**src/rtl/hub_cmd_sequencer.sv**
```systemverilog
// Queues host commands and plays them into a capture core with strobe/ack handshaking.
// Optional ack timeout with ABORT issue is enabled by defining HUB_SEQ_TIMEOUT_EN.
module hub_cmd_sequencer #(
    parameter int NUM_REGS     = 8,
    parameter int REG_W        = 8,
    parameter int DEPTH        = 4,
    parameter int START_DELAY  = 50,
    parameter int TIMEOUT_CLKS = 1024,
    parameter int ACK_BIT      = 3
) (
    input  logic                      clk,
    input  logic                      reset,
    input  logic                      req_valid,
    output logic                      req_ready,
    input  logic [7:0]                req_cmd,
    input  logic [NUM_REGS*REG_W-1:0] req_regs,
    output logic [7:0]                command,
    output logic                      commandStrobe,
    output logic [NUM_REGS*REG_W-1:0] regIn,
    input  logic [NUM_REGS*REG_W-1:0] regOut,
    input  logic [7:0]                status,
    output logic                      rsp_valid,
    output logic [NUM_REGS*REG_W-1:0] rsp_regs,
    output logic [7:0]                rsp_status,
    output logic                      rsp_timeout,
    output logic                      busy
);
    localparam int RW = NUM_REGS * REG_W;
    localparam int AW = $clog2(DEPTH);
    localparam int SW = $clog2(START_DELAY + 2);
    localparam logic [SW-1:0] START_DONE = SW'(START_DELAY + 1);
    localparam logic [7:0] CMD_NOP   = 8'h00;
    localparam logic [7:0] CMD_ABORT = 8'h02;
    localparam logic [7:0] CMD_ACK   = 8'h08;

    typedef enum logic [2:0] {IDLE, STROBE, WAIT_ACK, ACK_STROBE, WAIT_CLR} state_t;
    state_t state, state_next;

    logic [7:0]    fifo_cmd  [DEPTH];
    logic [RW-1:0] fifo_regs [DEPTH];
    logic [AW-1:0] wr_ptr, rd_ptr;
    logic [AW:0]   count;
    logic [SW-1:0] start_cnt;
    logic          push, pop, ack, started, tmo_expired, ack_rsp, tmo_rsp;

    assign req_ready = (count != (AW+1)'(DEPTH));
    assign push      = req_valid && req_ready;
    assign ack       = status[ACK_BIT];
    assign started   = (start_cnt == START_DONE);
    assign busy      = (state != IDLE) || (count != '0);

    // NOTE: payload storage carries no reset; count/pointers alone decide what is valid.
    always_ff @(posedge clk) begin
        if (push) begin
            fifo_cmd[wr_ptr]  <= req_cmd;
            fifo_regs[wr_ptr] <= req_regs;
        end
    end

    // NOTE: sequential state uses non-blocking assignments so every flop samples pre-edge values.
    always_ff @(posedge clk or posedge reset) begin
        if (reset) begin
            wr_ptr    <= '0;
            rd_ptr    <= '0;
            count     <= '0;
            start_cnt <= '0;
        end else begin
            if (push) wr_ptr <= wr_ptr + 1'b1;
            if (pop)  rd_ptr <= rd_ptr + 1'b1;
            case ({push, pop})
                2'b10:   count <= count + 1'b1;
                2'b01:   count <= count - 1'b1;
                default: count <= count;
            endcase
            if (!started) start_cnt <= start_cnt + 1'b1;
        end
    end

`ifdef HUB_SEQ_TIMEOUT_EN
    localparam int TW = $clog2(TIMEOUT_CLKS + 1);
    logic [TW-1:0] tmo_cnt;

    assign tmo_expired = ((tmo_cnt + 1'b1) == TW'(TIMEOUT_CLKS));

    always_ff @(posedge clk or posedge reset) begin
        if (reset) begin
            tmo_cnt     <= '0;
            rsp_timeout <= 1'b0;
        end else begin
            if (state == STROBE)        tmo_cnt <= '0;
            else if (state == WAIT_ACK) tmo_cnt <= tmo_cnt + 1'b1;
            if (ack_rsp)      rsp_timeout <= 1'b0;
            else if (tmo_rsp) rsp_timeout <= 1'b1;
        end
    end
`else
    assign tmo_expired = 1'b0;
    assign rsp_timeout = 1'b0;
`endif

    always_ff @(posedge clk or posedge reset) begin
        if (reset) state <= IDLE;
        else       state <= state_next;
    end

    // NOTE: every always_comb output gets a default first so no path can infer a latch.
    always_comb begin
        state_next = state;
        pop        = 1'b0;
        ack_rsp    = 1'b0;
        tmo_rsp    = 1'b0;
        unique case (state)
            // The strobe check keeps an issue from abutting the ABORT strobe.
            IDLE: if (count != '0 && started && !commandStrobe) begin
                pop        = 1'b1;
                state_next = STROBE;
            end
            STROBE: state_next = WAIT_ACK;
            WAIT_ACK: if (ack) begin
                ack_rsp    = 1'b1;
                state_next = ACK_STROBE;
            end else if (tmo_expired) begin
                tmo_rsp    = 1'b1;
                state_next = IDLE;
            end
            ACK_STROBE: state_next = WAIT_CLR;
            WAIT_CLR:   if (!ack) state_next = IDLE;
            default:    state_next = IDLE;
        endcase
    end

    // Strobe and response are single-cycle pulses that fall back low by default.
    always_ff @(posedge clk or posedge reset) begin
        if (reset) begin
            command       <= CMD_NOP;
            commandStrobe <= 1'b0;
            regIn         <= '0;
            rsp_valid     <= 1'b0;
            rsp_regs      <= '0;
            rsp_status    <= '0;
        end else begin
            commandStrobe <= 1'b0;
            rsp_valid     <= 1'b0;
            if (pop) begin
                command       <= fifo_cmd[rd_ptr];
                regIn         <= fifo_regs[rd_ptr];
                commandStrobe <= 1'b1;
            end
            if (ack_rsp) begin
                rsp_regs      <= regOut;
                rsp_status    <= status;
                rsp_valid     <= 1'b1;
                command       <= CMD_ACK;
                commandStrobe <= 1'b1;
            end
            if (tmo_rsp) begin
                rsp_status    <= status;
                rsp_valid     <= 1'b1;
                command       <= CMD_ABORT;
                commandStrobe <= 1'b1;
            end
        end
    end
endmodule

```
**config.mk**
```make
export PLATFORM = ihp-sg13g2
export DESIGN_NAME = hub_cmd_sequencer
export DESIGN_NICKNAME = d
export VERILOG_FILES = /design/src/rtl/hub_cmd_sequencer.sv
export SDC_FILE = /design/constraint.sdc
export NUM_CORES = 1
export LEC_CHECK = 0
export BUFFER_PORTS_ARGS = -buffer_cell sg13g2_buf_4
export CAP_MARGIN = 20
export CORE_MARGIN = 24
export CORE_UTILIZATION = 45
export DETAILED_ROUTE_END_ITERATION = 6
export PLACE_DENSITY = 0.69
export REMOVE_ABC_BUFFERS = 1
export SYNTH_ARGS = -nofsm -noshare
export SYNTH_HDL_FRONTEND = slang
export SYNTH_SLANG_ARGS = --single-unit
export TNS_END_PERCENT = 5
```
**constraint.sdc**
```tcl
create_clock -name clk -period 8.4 [get_ports clk]
set_clock_uncertainty 0.15 [all_clocks]
set_input_delay 0 -clock clk [delete_from_list [all_inputs] [get_ports clk]]
set_output_delay 0 -clock clk [all_outputs]
set_load 0.03 [all_outputs]
```
# Word level (Yosys, flattened, before mapping)
# Memory sizes are Yosys's and may differ from the RTL's. A register that Yosys moved wholly into a read port is not among the register bits.
# Cells that the tools add are included.
# classes
addsub,5
eq_ne,11
n_mux,16
reduce_logical,11
# op_table
op,n
$mux W8,2
$pmux W3 S5,1
$mux W1,9
$mux W3,3
$add A6 B1 Y6 const B,1
$eq A3 B2 Y1 const B,2
$eq A6 B6 Y1 const B,1
$ne A2 B2 Y1 const B,3
$pmux W3 S2,1
$reduce_bool A3 Y1,2
$add A2 B1 Y2 const B,2
$reduce_bool A2 Y1,2
$add A3 B1 Y3 const B,1
$eq A3 B1 Y1 const B,1
$eq A3 B3 Y1 const B,1
$logic_and A1 B1 Y1,3
$logic_not A3 Y1,1
$ne A3 B3 Y1 const B,1
$reduce_and A3 Y1,1
$sub A3 B1 Y3 const B,1
$eq A2 B1 Y1 const B,1
$eq A2 B2 Y1 const B,1
$logic_not A1 Y1,1
$logic_or A1 B1 Y1,1
# word_totals
register_bits,98
ramBits,288
input_bits,147
out_inout_bits,149
elab_cells,55
memories,2
# memory_table
name,words,word_bits,rd,rd_ports_with_merged_regs,wr,line,rtl
fifo_regs,4,64,1,1,1,40,logic [RW-1:0] fifo_regs [DEPTH];
fifo_cmd,4,8,1,0,1,39,logic [7:0] fifo_cmd [DEPTH];

# Longest topological paths before layout
# Gate-level depths: netlist of run 1.
# logic_depth
word_depth,7
ltp_mapped,8
ltp_nobuf,4

# Worst setup path before layout of run 1
# No wires, ideal clock.
# synth_timing
path_type,reg2reg
startpoint,reg state[1]
endpoint,"reg regIn[0], read port of fifo_regs"
setup_ps,122
t_arrival_ps,1147
t_required_ps,8128
slack_ps,6981
path_stages_with_launch,9
path_buffers,4
cell_sequence,dfrbpq_1 -> buf_8 -> nor4_2 -> nand4_1 -> buf_4 -> nor2_2 -> buf_16 -> buf_16 -> mux2_1
# synth_via
elab_chain_cells,2
# synth_lines
element,line,rtl
start: declaration,37,"state_t state, state_next;"
start signal: assignment,103,else state <= state_next;
$logic_not A3 Y1,112,unique case (state)
$mux W1,112,
end: declaration,19,"output logic [NUM_REGS*REG_W-1:0] regIn,"
# No other way between the ends.
# A chain may end at the register's enable or synchronous reset.

==> impl_metrics.toml, run 1 <==
[critical_path]
critPathCaptureType = "flop"
rr_endpoint = "regIn[32]"
cp-startpoint = "rd_ptr[0]"
start_kind = "flop"
path_max_fanout = 8
r2r_cells = 7
required_ps = 8530
crit_type = "reg2reg"
cp_cell_sequence = "buf_1 > buf_1 > buf_1 > buf_1 > buf_1 > mux4_1 > mux2_2"
cp_slowest_cell = "buf_1"
r2r_setup_slack_ps = 5580
slowest_delay_ps = 390
r2r-start = "rd_ptr[0]"
crit_top_cell = "buf_1"
setup.worst_path.end = "regIn[32]"
cp.arrival_ps = 2950

[layout]
seqCellArea_sq_um = 22050
area_growth_syn_to_layout_pct = 39.90
antenna_cells = 0
layout_common_cells = "dfrbpq_1, mux2_1, buf_4"
final_common_cell = "dfrbpq_1"
multi_input_area_sq_um = 11380
final_nets = 2188
drive_gt1_share_pct = 18.81
fillers = 3114

[detailed_routing]
drc = 0
drtAntennaViolNets = 0
via_per_inst = 5.652
routed_wl_mm = 69.46
metal4_wirelength_um = 234
wl_metal3_mm = 33.66
drt_pass1_iterations = 4
wire_per_inst_um = 33.93
wl_metal2_mm = 35.57
first_iter_violations = 401
via_count = 11570

[clock_network]
numCtsBuffers = 74
htree_levels = 4
clkTransAtPathRegs_ps = 30
cts_sinks = 450
worstSkewPairLatency_ps = 400
cts_setup_buffers = 0
clockRootBuffer = "buf_8"
cts_tree = "built"
cts_buffer_depth = 3

[flow_run]
maxCapViolations = 0

[grt]
grt_max_degree = 17
grt_pass1_vias = 13257
grt_overflow_total = 0
antenna_found_initial = 0
grt_pass1_wl_mm = 103.7
grt_usage_pct = 8.459

[power_and_ir_drop]
power.leakage_nw = 2208
vdd_ir_drop_max_uv = 2603
power_density_nw_per_um2 = 169.6

[place]
numPortBuffers = 294
hpwl_mm = 48.04
post-place-ws_ps = 5559
gp_congestion = 0.6198

[floorplan]
ioPinCount = 296
nWellTaps = 0
dieHeight_um = 324.6
initial_core_util_pct = 45.76
row_count = 72
dieArea_sq_um = 105400
chipWidth_um = 324.6
core_area_sq_um = 75250

[synth]
avgSynthCellArea_sq_um = 30.99
yosys.area.top_type = "dfrbpq_1"
yosysTopAreaCellShare_pct = 64.03
synth_cell_types = 34
netlist_area_sq_um = 34430
ys_ff_latch = 450
synth.area.top_cells = "dfrbpq_1, mux2_1, mux4_1"
synthCells = 1111
yosysWarnings = 1
ys.flop_type = "dfrbpq_1"
yosysSeqAreaShare_pct = 64.03

[min_path]
min_path_type = "in2reg"

[timing]
maxSlewViolCount = 0
fin_crit_sh_pct = 33.54
drv_fanout = 1
slew_headroom_pct = 79.80
finalHoldViolCount = 0
max_freq_ghz = 0.3549
finalSetupViolations = 0
worst_pin_slew_ps = 506.5
period_minus_slack_ps = 2817
rsz0062_at_grt = "no"
setup_tns_ps = 0
final.setup.worst_slack_ps = 5583

[run_status]
status = "complete, but fails checks"
violations = "fanout limit"
state kept, by name, summed over array words and instances (netlist names), 3 cells and up:
register	cells
fifo_regs	256
regIn	64
rsp_regs	64
fifo_cmd	32
command	8
rsp_status	8
start_cnt	6
count	3
state	3
critical path: cells and delay by family (launching register included):
family | cells | cell delay [ps]
buffers and inverters | 5 | 1800
DFF | 1 | 300
muxes | 2 | 440
cell families (layout without fill, tap and decap cells):
family                    Yosys count  count (layout)  synth area share (%)
buffers and inverters              80             729                 2.867
DFF                               450             450                 64.03
and+or+nand+nor                    54              54                 1.539
other                               2             289               0.04216
xor gates and xnor gates            9               9                0.3794
muxes                             505             505                 30.81
AOI/OAI and AO/OA                  11              11                0.3320
timing repair:
action	4_1_cts	5_1_grt
endpoints found under the hold margin	373	15
gates resized for setup	0	0
hold buffers	224	10
where the power goes:
part,internal (mW),switching (mW),total (mW)
sequential,4.12,0.316,4.43
clock,1.41,0.662,2.07
combinational,1.02,0.647,1.66
total,6.54,1.62,8.17
how the worst min path moves through the flow:
stage          startpoint      endpoint  slack [ps]  depth (start not counted)
4_1_cts         regOut[8]   rsp_regs[8]        0.02                          3
5_1_grt        regOut[48]  rsp_regs[48]       0.002                          3
3_5_place_dp   regOut[25]  rsp_regs[25]          50                          2
3_3_place_gp   regOut[11]  rsp_regs[11]          50                          2
2_1_floorplan   req_valid     wr_ptr[0]         -40                          2
6_report       regOut[48]  rsp_regs[48]          40                          3
area by class of cell:
| type | instances | area share, % |
|---|---|---|
| inverters | 5 | 0.05650 |
| repair buffers | 642 | 18.51 |
| multi-input cells | 579 | 23.63 |
| flip-flops and latches | 450 | 45.77 |
| tie cells | 289 | 4.355 |
| clock buffers | 82 | 7.677 |
metrics by stage:
step	std cells	cell area (sq um)	hold WS, ps	total power, mW	utilization, %
floorplan	1323	35550	-35.29	5.667	-
global placement	1731	40650	47.91	5.965	54.02
detailed placement	1731	40650	47.11	6.001	54.02
CTS	2037	48000	0.02343	8.163	63.79
global route	2047	48170	0.001610	8.453	64.01
finish	2047	48170	37.84	8.169	64.01
metal layers:
layer | global-route usage, % | vias to the layer above | share of wire (%)
Metal5 | 0 | - | 0
Metal4 | 0 | 0 | 0.34
Metal2 | 19.19 | 5407 | 51
Metal1 | - | 6118 | -
Metal3 | 15.00 | 45 | 48
cell usage after synthesis, types with 3 or more instances:
cell	number
o21ai_1	5
mux2_1	428
and2_1	10
mux2_2	5
nand4_1	3
nor2_1	7
nor2b_1	5
nor3_1	3
a21oi_1	3
inv_1	5
dfrbpq_1	450
nand3b_1	3
mux4_1	72
nand3_1	6
buf_16	8
nand2_1	6
buf_1	28
buf_2	35
xnor2_1	8
Power figures use the tool's default switching activity.
==> run 2: changes to the inputs <==
--- a/config.mk
+++ b/config.mk
@@ -5,6 +5,7 @@
 export SDC_FILE = /design/constraint.sdc
 export NUM_CORES = 1
 export LEC_CHECK = 0
+export ABC_AREA = 1
 export BUFFER_PORTS_ARGS = -buffer_cell sg13g2_buf_4
 export CAP_MARGIN = 20
 export CORE_MARGIN = 24
==> constraint.sdc (replaced) <==
create_clock -name clk -period 2.71 [get_ports clk]
set_clock_uncertainty 0.15 [all_clocks]
set_input_delay 0 -clock clk [delete_from_list [all_inputs] [get_ports clk]]
set_output_delay 0 -clock clk [all_outputs]
set_load 0.03 [all_outputs]
==> impl_metrics.toml, run 2 <==
[synth]
synthCells = 1896
yosysTopAreaCellShare_pct = 61.51
netlist_area_sq_um = 35840
synth_cell_types = 27
ys.flop_type = "dfrbpq_1"
avgSynthCellArea_sq_um = 18.90
yosysSeqAreaShare_pct = 61.51
ys_top_cells_by_count = "o21ai_1, dfrbpq_1, nand2_1"
yosysMostFrequentCell = "o21ai_1"
ys_ff_latch = 450
synth.area.top_cells = "dfrbpq_1, o21ai_1, mux2_1"
yosys.area.top_type = "dfrbpq_1"
yosysWarnings = 1

[timing]
slew_headroom_pct = 73.49
finalHoldViolCount = 0
whs_ps = 117.4
rsz0062_at_grt = "no"
worst_pin_slew_ps = 664.7
finalSetupViolations = 0
drv_fanout = 1
max_freq_ghz = 0.5477
fin_crit_sh_pct = 67.37
period_minus_slack_ps = 1826
maxSlewViolCount = 0

[critical_path]
cp.arrival_ps = 1850
cp_top_family = "simple AND/OR/NAND/NOR gates"
required_ps = 2740
crit_top_cell = "nand2_2"
path_buf_inv = 3
critPathCaptureType = "flop"
cp_cell_sequence = "nor2_2 > nand2_2 > nand2_2 > inv_4 > nand3_1 > buf_4 > buf_1 > o21ai_1"
cp_slowest_cell = "nand3_1"
path_max_fanout = 8
slowest_delay_ps = 530
crit_type = "reg2reg"
start_kind = "flop"

[grt]
grt_usage_pct = 9.066
grt_pass1_wl_mm = 115.9
grt_max_degree = 17
grt_overflow_total = 0
grt_pass1_vias = 16287
antenna_found_initial = 0

[detailed_routing]
routed_wl_mm = 76.85
via_count = 15518
drc = 0
via_per_inst = 5.528
wire_per_inst_um = 27.38
first_iter_violations = 822
drtAntennaViolNets = 0
drt_pass1_iterations = 5

[layout]
drive_gt1_share_pct = 15.03
layout_common_cells = "o21ai_1, dfrbpq_1, nand2_1"
top_register = "fifo_regs"
area_growth_syn_to_layout_pct = 34.69
multi_input_area_sq_um = 11000
fillers = 3835
seqCellArea_sq_um = 22050
antenna_cells = 0
final_common_cell = "o21ai_1"
fin_area_sq_um = 48270
top_regs = "fifo_regs (256), regIn (64), rsp_regs (64)"
largest_reg_flops = 256
fin_util_pct = 61.25
final_nets = 2948

[floorplan]
chipWidth_um = 330.2
dieArea_sq_um = 109000
core_area_sq_um = 78810
ioPinCount = 296
initial_core_util_pct = 45.48
nWellTaps = 0
dieHeight_um = 330.2
row_count = 74

[clock_network]
worstSkewPairLatency_ps = 310
clockRootBuffer = "buf_16"
clkTransAtPathRegs_ps = 20
cts_buffer_depth = 3
htree_levels = 4
cts_resized = 0
cts_sinks = 450
cts_tree = "built"
numCtsBuffers = 74

[run_status]
violations = "fanout limit"
status = "complete, but fails checks"

[flow_run]
maxCapViolations = 0

[min_path]
min_path_type = "in2reg"

[place]
placed_cell_area_sq_um = 42140
hpwl_mm = 55.66
numPortBuffers = 294
gp_congestion = 0.5883

[power_and_ir_drop]
power_density_nw_per_um2 = 452.1
vdd_ir_drop_max_uv = 7250
power.leakage_nw = 2321
design_power_total_mw = 21.82
-- run 2: changes by cell type in the layout (fill, tap and decap cells not counted), moves of 81 or more --
cell / before / now
nand2_1: 6 / 322
a21oi_1: 3 / 84
inv_1: 5 / 163
dlygate4sd3_1: 234 / 148
mux2_1: 428 / 135
buf_1: 114 / 196
o21ai_1: 5 / 499
-- run 2: cells by family (layout without fill, tap and decap cells) --
logic type	Yosys count	in the layout	share of synthesized area, %
simple gates	417	417	8.662
compound gates	588	588	14.91
mux	135	135	6.834
flops	450	450	61.51
other cells	2	289	0.04050
xor+xnor	7	7	0.2835
buf+inv	297	921	7.766
-- run 2: power breakdown --
group / internal, mW / switching (mW)
sequential: 11.8 / 0.679
clock: 4.39 / 2.06
combinational: 1.25 / 1.69
total: 17.4 / 4.43
-- run 2: area by class of cell --
type,count,share of cell area [%]
multi-input cells,1147,22.78
repair buffers,671,17.56
tie cells,289,4.345
clock buffers,82,7.705
flip-flops and latches,450,45.67
inverters,168,1.936
-- run 2: timing repair --
action | 4_1_cts | 5_1_grt
setup buffers | 0 | 0
hold buffers | 148 | 0
hold endpoints to repair | 371 | 0
-- run 2: per-stage QoR --
step                      setup TNS [ps]  setup slack, ps  std cells
after detailed placement               0            801.1       2577
after floorplan                  -497650            -1215       2054
after CTS                              0            790.1       2807
final                                  0            884.2       2807
after global placement                 0            868.4       2577
after global routing                   0            617.5       2807
-- run 2: path summary, 6_finish.rpt --
kind / cells past startpoint / from / slack (ps) / end
setup / recovery: 8 / count[0] / 880 / fifo_cmd[3][3]
hold / removal: 3 / regOut[32] / 120 / rsp_regs[32]
setup reg to reg: 8 / count[0] / 880 / fifo_cmd[3][3]
hold reg to reg: 2 / start_cnt[3] / 130 / start_cnt[3]
max in group asynchronous: 6 / reset / 1310 / regIn[22]
min in group asynchronous: 3 / reset / 310 / regIn[52]
-- run 2: per-layer routing --
metal / global-route usage (%) / vias up / part of all wire, % / wire length [um]
Metal1: - / 8180 / - / -
Metal2: 21.31 / 7121 / 51 / 39280
Metal3: 15.37 / 213 / 47 / 36260
Metal4: 0.1649 / 4 / 1.7 / 1303
Metal5: 0 / - / 0.021 / 16
-- run 2: worst register-to-register path, stage by stage, from the launching register on --
cell      delay [ps]
dfrbpq_1         200
nor2_2            80
nand2_2           50
nand2_2          100
inv_4             60
nand3_1          530
buf_4            240
buf_1            160
o21ai_1          110
==> run 3: changes to the inputs <==
--- a/config.mk
+++ b/config.mk
@@ -5,7 +5,7 @@
 export SDC_FILE = /design/constraint.sdc
 export NUM_CORES = 1
 export LEC_CHECK = 0
-export ABC_AREA = 1
+export ABC_AREA = 0
 export BUFFER_PORTS_ARGS = -buffer_cell sg13g2_buf_4
 export CAP_MARGIN = 20
 export CORE_MARGIN = 24
==> constraint.sdc (replaced) <==
create_clock -name clk -period 1.8 [get_ports clk]
set_clock_uncertainty 0.15 [all_clocks]
set_input_delay 0 -clock clk [delete_from_list [all_inputs] [get_ports clk]]
set_output_delay 0 -clock clk [all_outputs]
set_load 0.03 [all_outputs]
==> impl_metrics.toml, run 3 (synthesis results as in run 1) <==
[detailed_routing]
drt_pass1_iterations = 4
routed_wl_mm = 72.22
via_per_inst = 5.604
drtAntennaViolNets = 0
wire_per_inst_um = 34.54
drc = 0
first_iter_violations = 407
via_count = 11719

[clock_network]
clkTransAtPathRegs_ps = 30
cts_sinks = 450
cts_tree = "built"
cts_buffer_depth = 3
clockRootBuffer = "buf_8"
htree_levels = 4
worstSkewPairLatency_ps = 400
numCtsBuffers = 74

[place]
numPortBuffers = 294
post-place-ws_ps = 105.3
gp_congestion = 0.6263
hpwl_mm = 50.32
placed_cell_area_sq_um = 41300

[layout]
fin_area_sq_um = 48890
layout_common_cells = "dfrbpq_1, mux2_1, buf_4"
area_growth_syn_to_layout_pct = 42.01
top_regs = "fifo_regs (256), regIn (64), rsp_regs (64)"
fillers = 3097
largest_reg_flops = 256
antenna_cells = 0
top_register = "fifo_regs"
drive_gt1_share_pct = 21.52
final_common_cell = "dfrbpq_1"
final_nets = 2232

[floorplan]
dieHeight_um = 324.6
core_area_sq_um = 75250
chipWidth_um = 324.6
ioPinCount = 296
dieArea_sq_um = 105400
initial_core_util_pct = 45.76
row_count = 72
nWellTaps = 0

[timing]
final.setup.worst_slack_ps = 182.9
setup_tns_ps = 0
rsz0062_at_grt = "no"
period_minus_slack_ps = 1617
maxSlewViolCount = 0
max_freq_ghz = 0.6184
whs_ps = 38.48
fin_crit_sh_pct = 89.84
finalSetupViolations = 0
drv_fanout = 1
worst_pin_slew_ps = 359.2
slew_headroom_pct = 85.67
finalHoldViolCount = 0

[power_and_ir_drop]
power_density_nw_per_um2 = 784.3
vdd_ir_drop_max_uv = 18450
power.leakage_nw = 2171

[critical_path]
start_kind = "flop"
critPathCaptureType = "flop"
cp_slowest_cell = "nor4_2"
cp_cell_sequence = "nor4_2 > nand4_1 > buf_2 > nor2_2 > buf_8 > buf_8 > buf_2 > mux2_1"
path_max_fanout = 8
slowest_delay_ps = 270
required_ps = 1930
cp.arrival_ps = 1750
crit_type = "reg2reg"

[grt]
grt_overflow_total = 0
grt_max_degree = 17
grt_usage_pct = 8.793
antenna_found_initial = 0
grt_pass1_wl_mm = 107.1
grt_pass1_vias = 13459

[run_status]
violations = "fanout limit"
status = "complete, but fails checks"

[flow_run]
maxCapViolations = 0

[min_path]
min_path_type = "in2reg"
run 3: changes by cell type in the layout (fill, tap and decap cells not counted), moves of 10 or more:
| cell | previous run | this run |
|---|---|---|
| a21oi_1 | 84 | 3 |
| and2_1 | 0 | 10 |
| buf_1 | 196 | 89 |
| buf_2 | 23 | 40 |
| buf_8 | 2 | 14 |
| dlygate4sd3_1 | 148 | 238 |
| inv_1 | 163 | 5 |
| mux2_1 | 135 | 428 |
| mux4_1 | 0 | 72 |
| nand2_1 | 322 | 6 |
| nor2_1 | 72 | 7 |
| o21ai_1 | 499 | 5 |
run 3: final cells by class:
| cell class | count | area [sq um] | share of cell area (%) |
|---|---|---|---|
| Clock buffer | 82 | 3698 | 7.563 |
| Inverter | 5 | 27.22 | 0.05566 |
| Multi-Input combinational cell | 579 | 11380 | 23.28 |
| Sequential cell | 450 | 22050 | 45.09 |
| Tie cell | 289 | 2097 | 4.290 |
| Timing Repair Buffer | 686 | 9644 | 19.72 |
run 3: repair_timing:
item,CTS,global route
setup buffers,0,1
hold buffers,233,5
hold endpoints to repair,376,7
resized for setup,0,0
endpoints found under the setup margin,0,1
run 3: metal layers:
layer / vias up / global-route usage, % / wire length, um
Metal5: - / 0 / 0
Metal4: 0 / 0.04767 / 558
Metal3: 59 / 15.28 / 34570
Metal2: 5458 / 20.29 / 37100
Metal1: 6202 / - / -
run 3: worst paths after layout:
kind | slack [ps] | cells after the start | end | from
worst max register to register | 180 | 8 | regIn[19] | state[1]
min in group asynchronous | 370 | 4 | regIn[62] | reset
max in group asynchronous | 620 | 6 | command[7] | reset
worst min register to register | 120 | 1 | start_cnt[0] | start_cnt[0]
worst max-delay path | 180 | 8 | regIn[19] | state[1]
worst min-delay path | 40 | 3 | fifo_regs[0][11] | req_regs[11]
run 3: critical path: cells and delay by family, from the launching register on:
family	cells	cell delay, ps
buffers and inverters	4	450
flip-flops	1	220
multiplexers	1	180
AND/OR/NAND/NOR	3	480
run 3: metrics by stage:
step,cells,util [%],power (mW)
after floorplan,1323,-,26.45
after global placement,1770,54.89,28.00
after detailed placement,1770,54.89,28.20
after CTS,2085,64.86,38.29
after global routing,2091,64.98,39.67
final,2091,64.98,38.35
run 3: power by group:
group | total (mW) | internal (mW) | switching, mW
Combinational | 7.94 | 4.85 | 3.09
Sequential | 20.7 | 19.2 | 1.50
Clock | 9.69 | 6.57 | 3.12
Total | 38.3 | 30.6 | 7.71
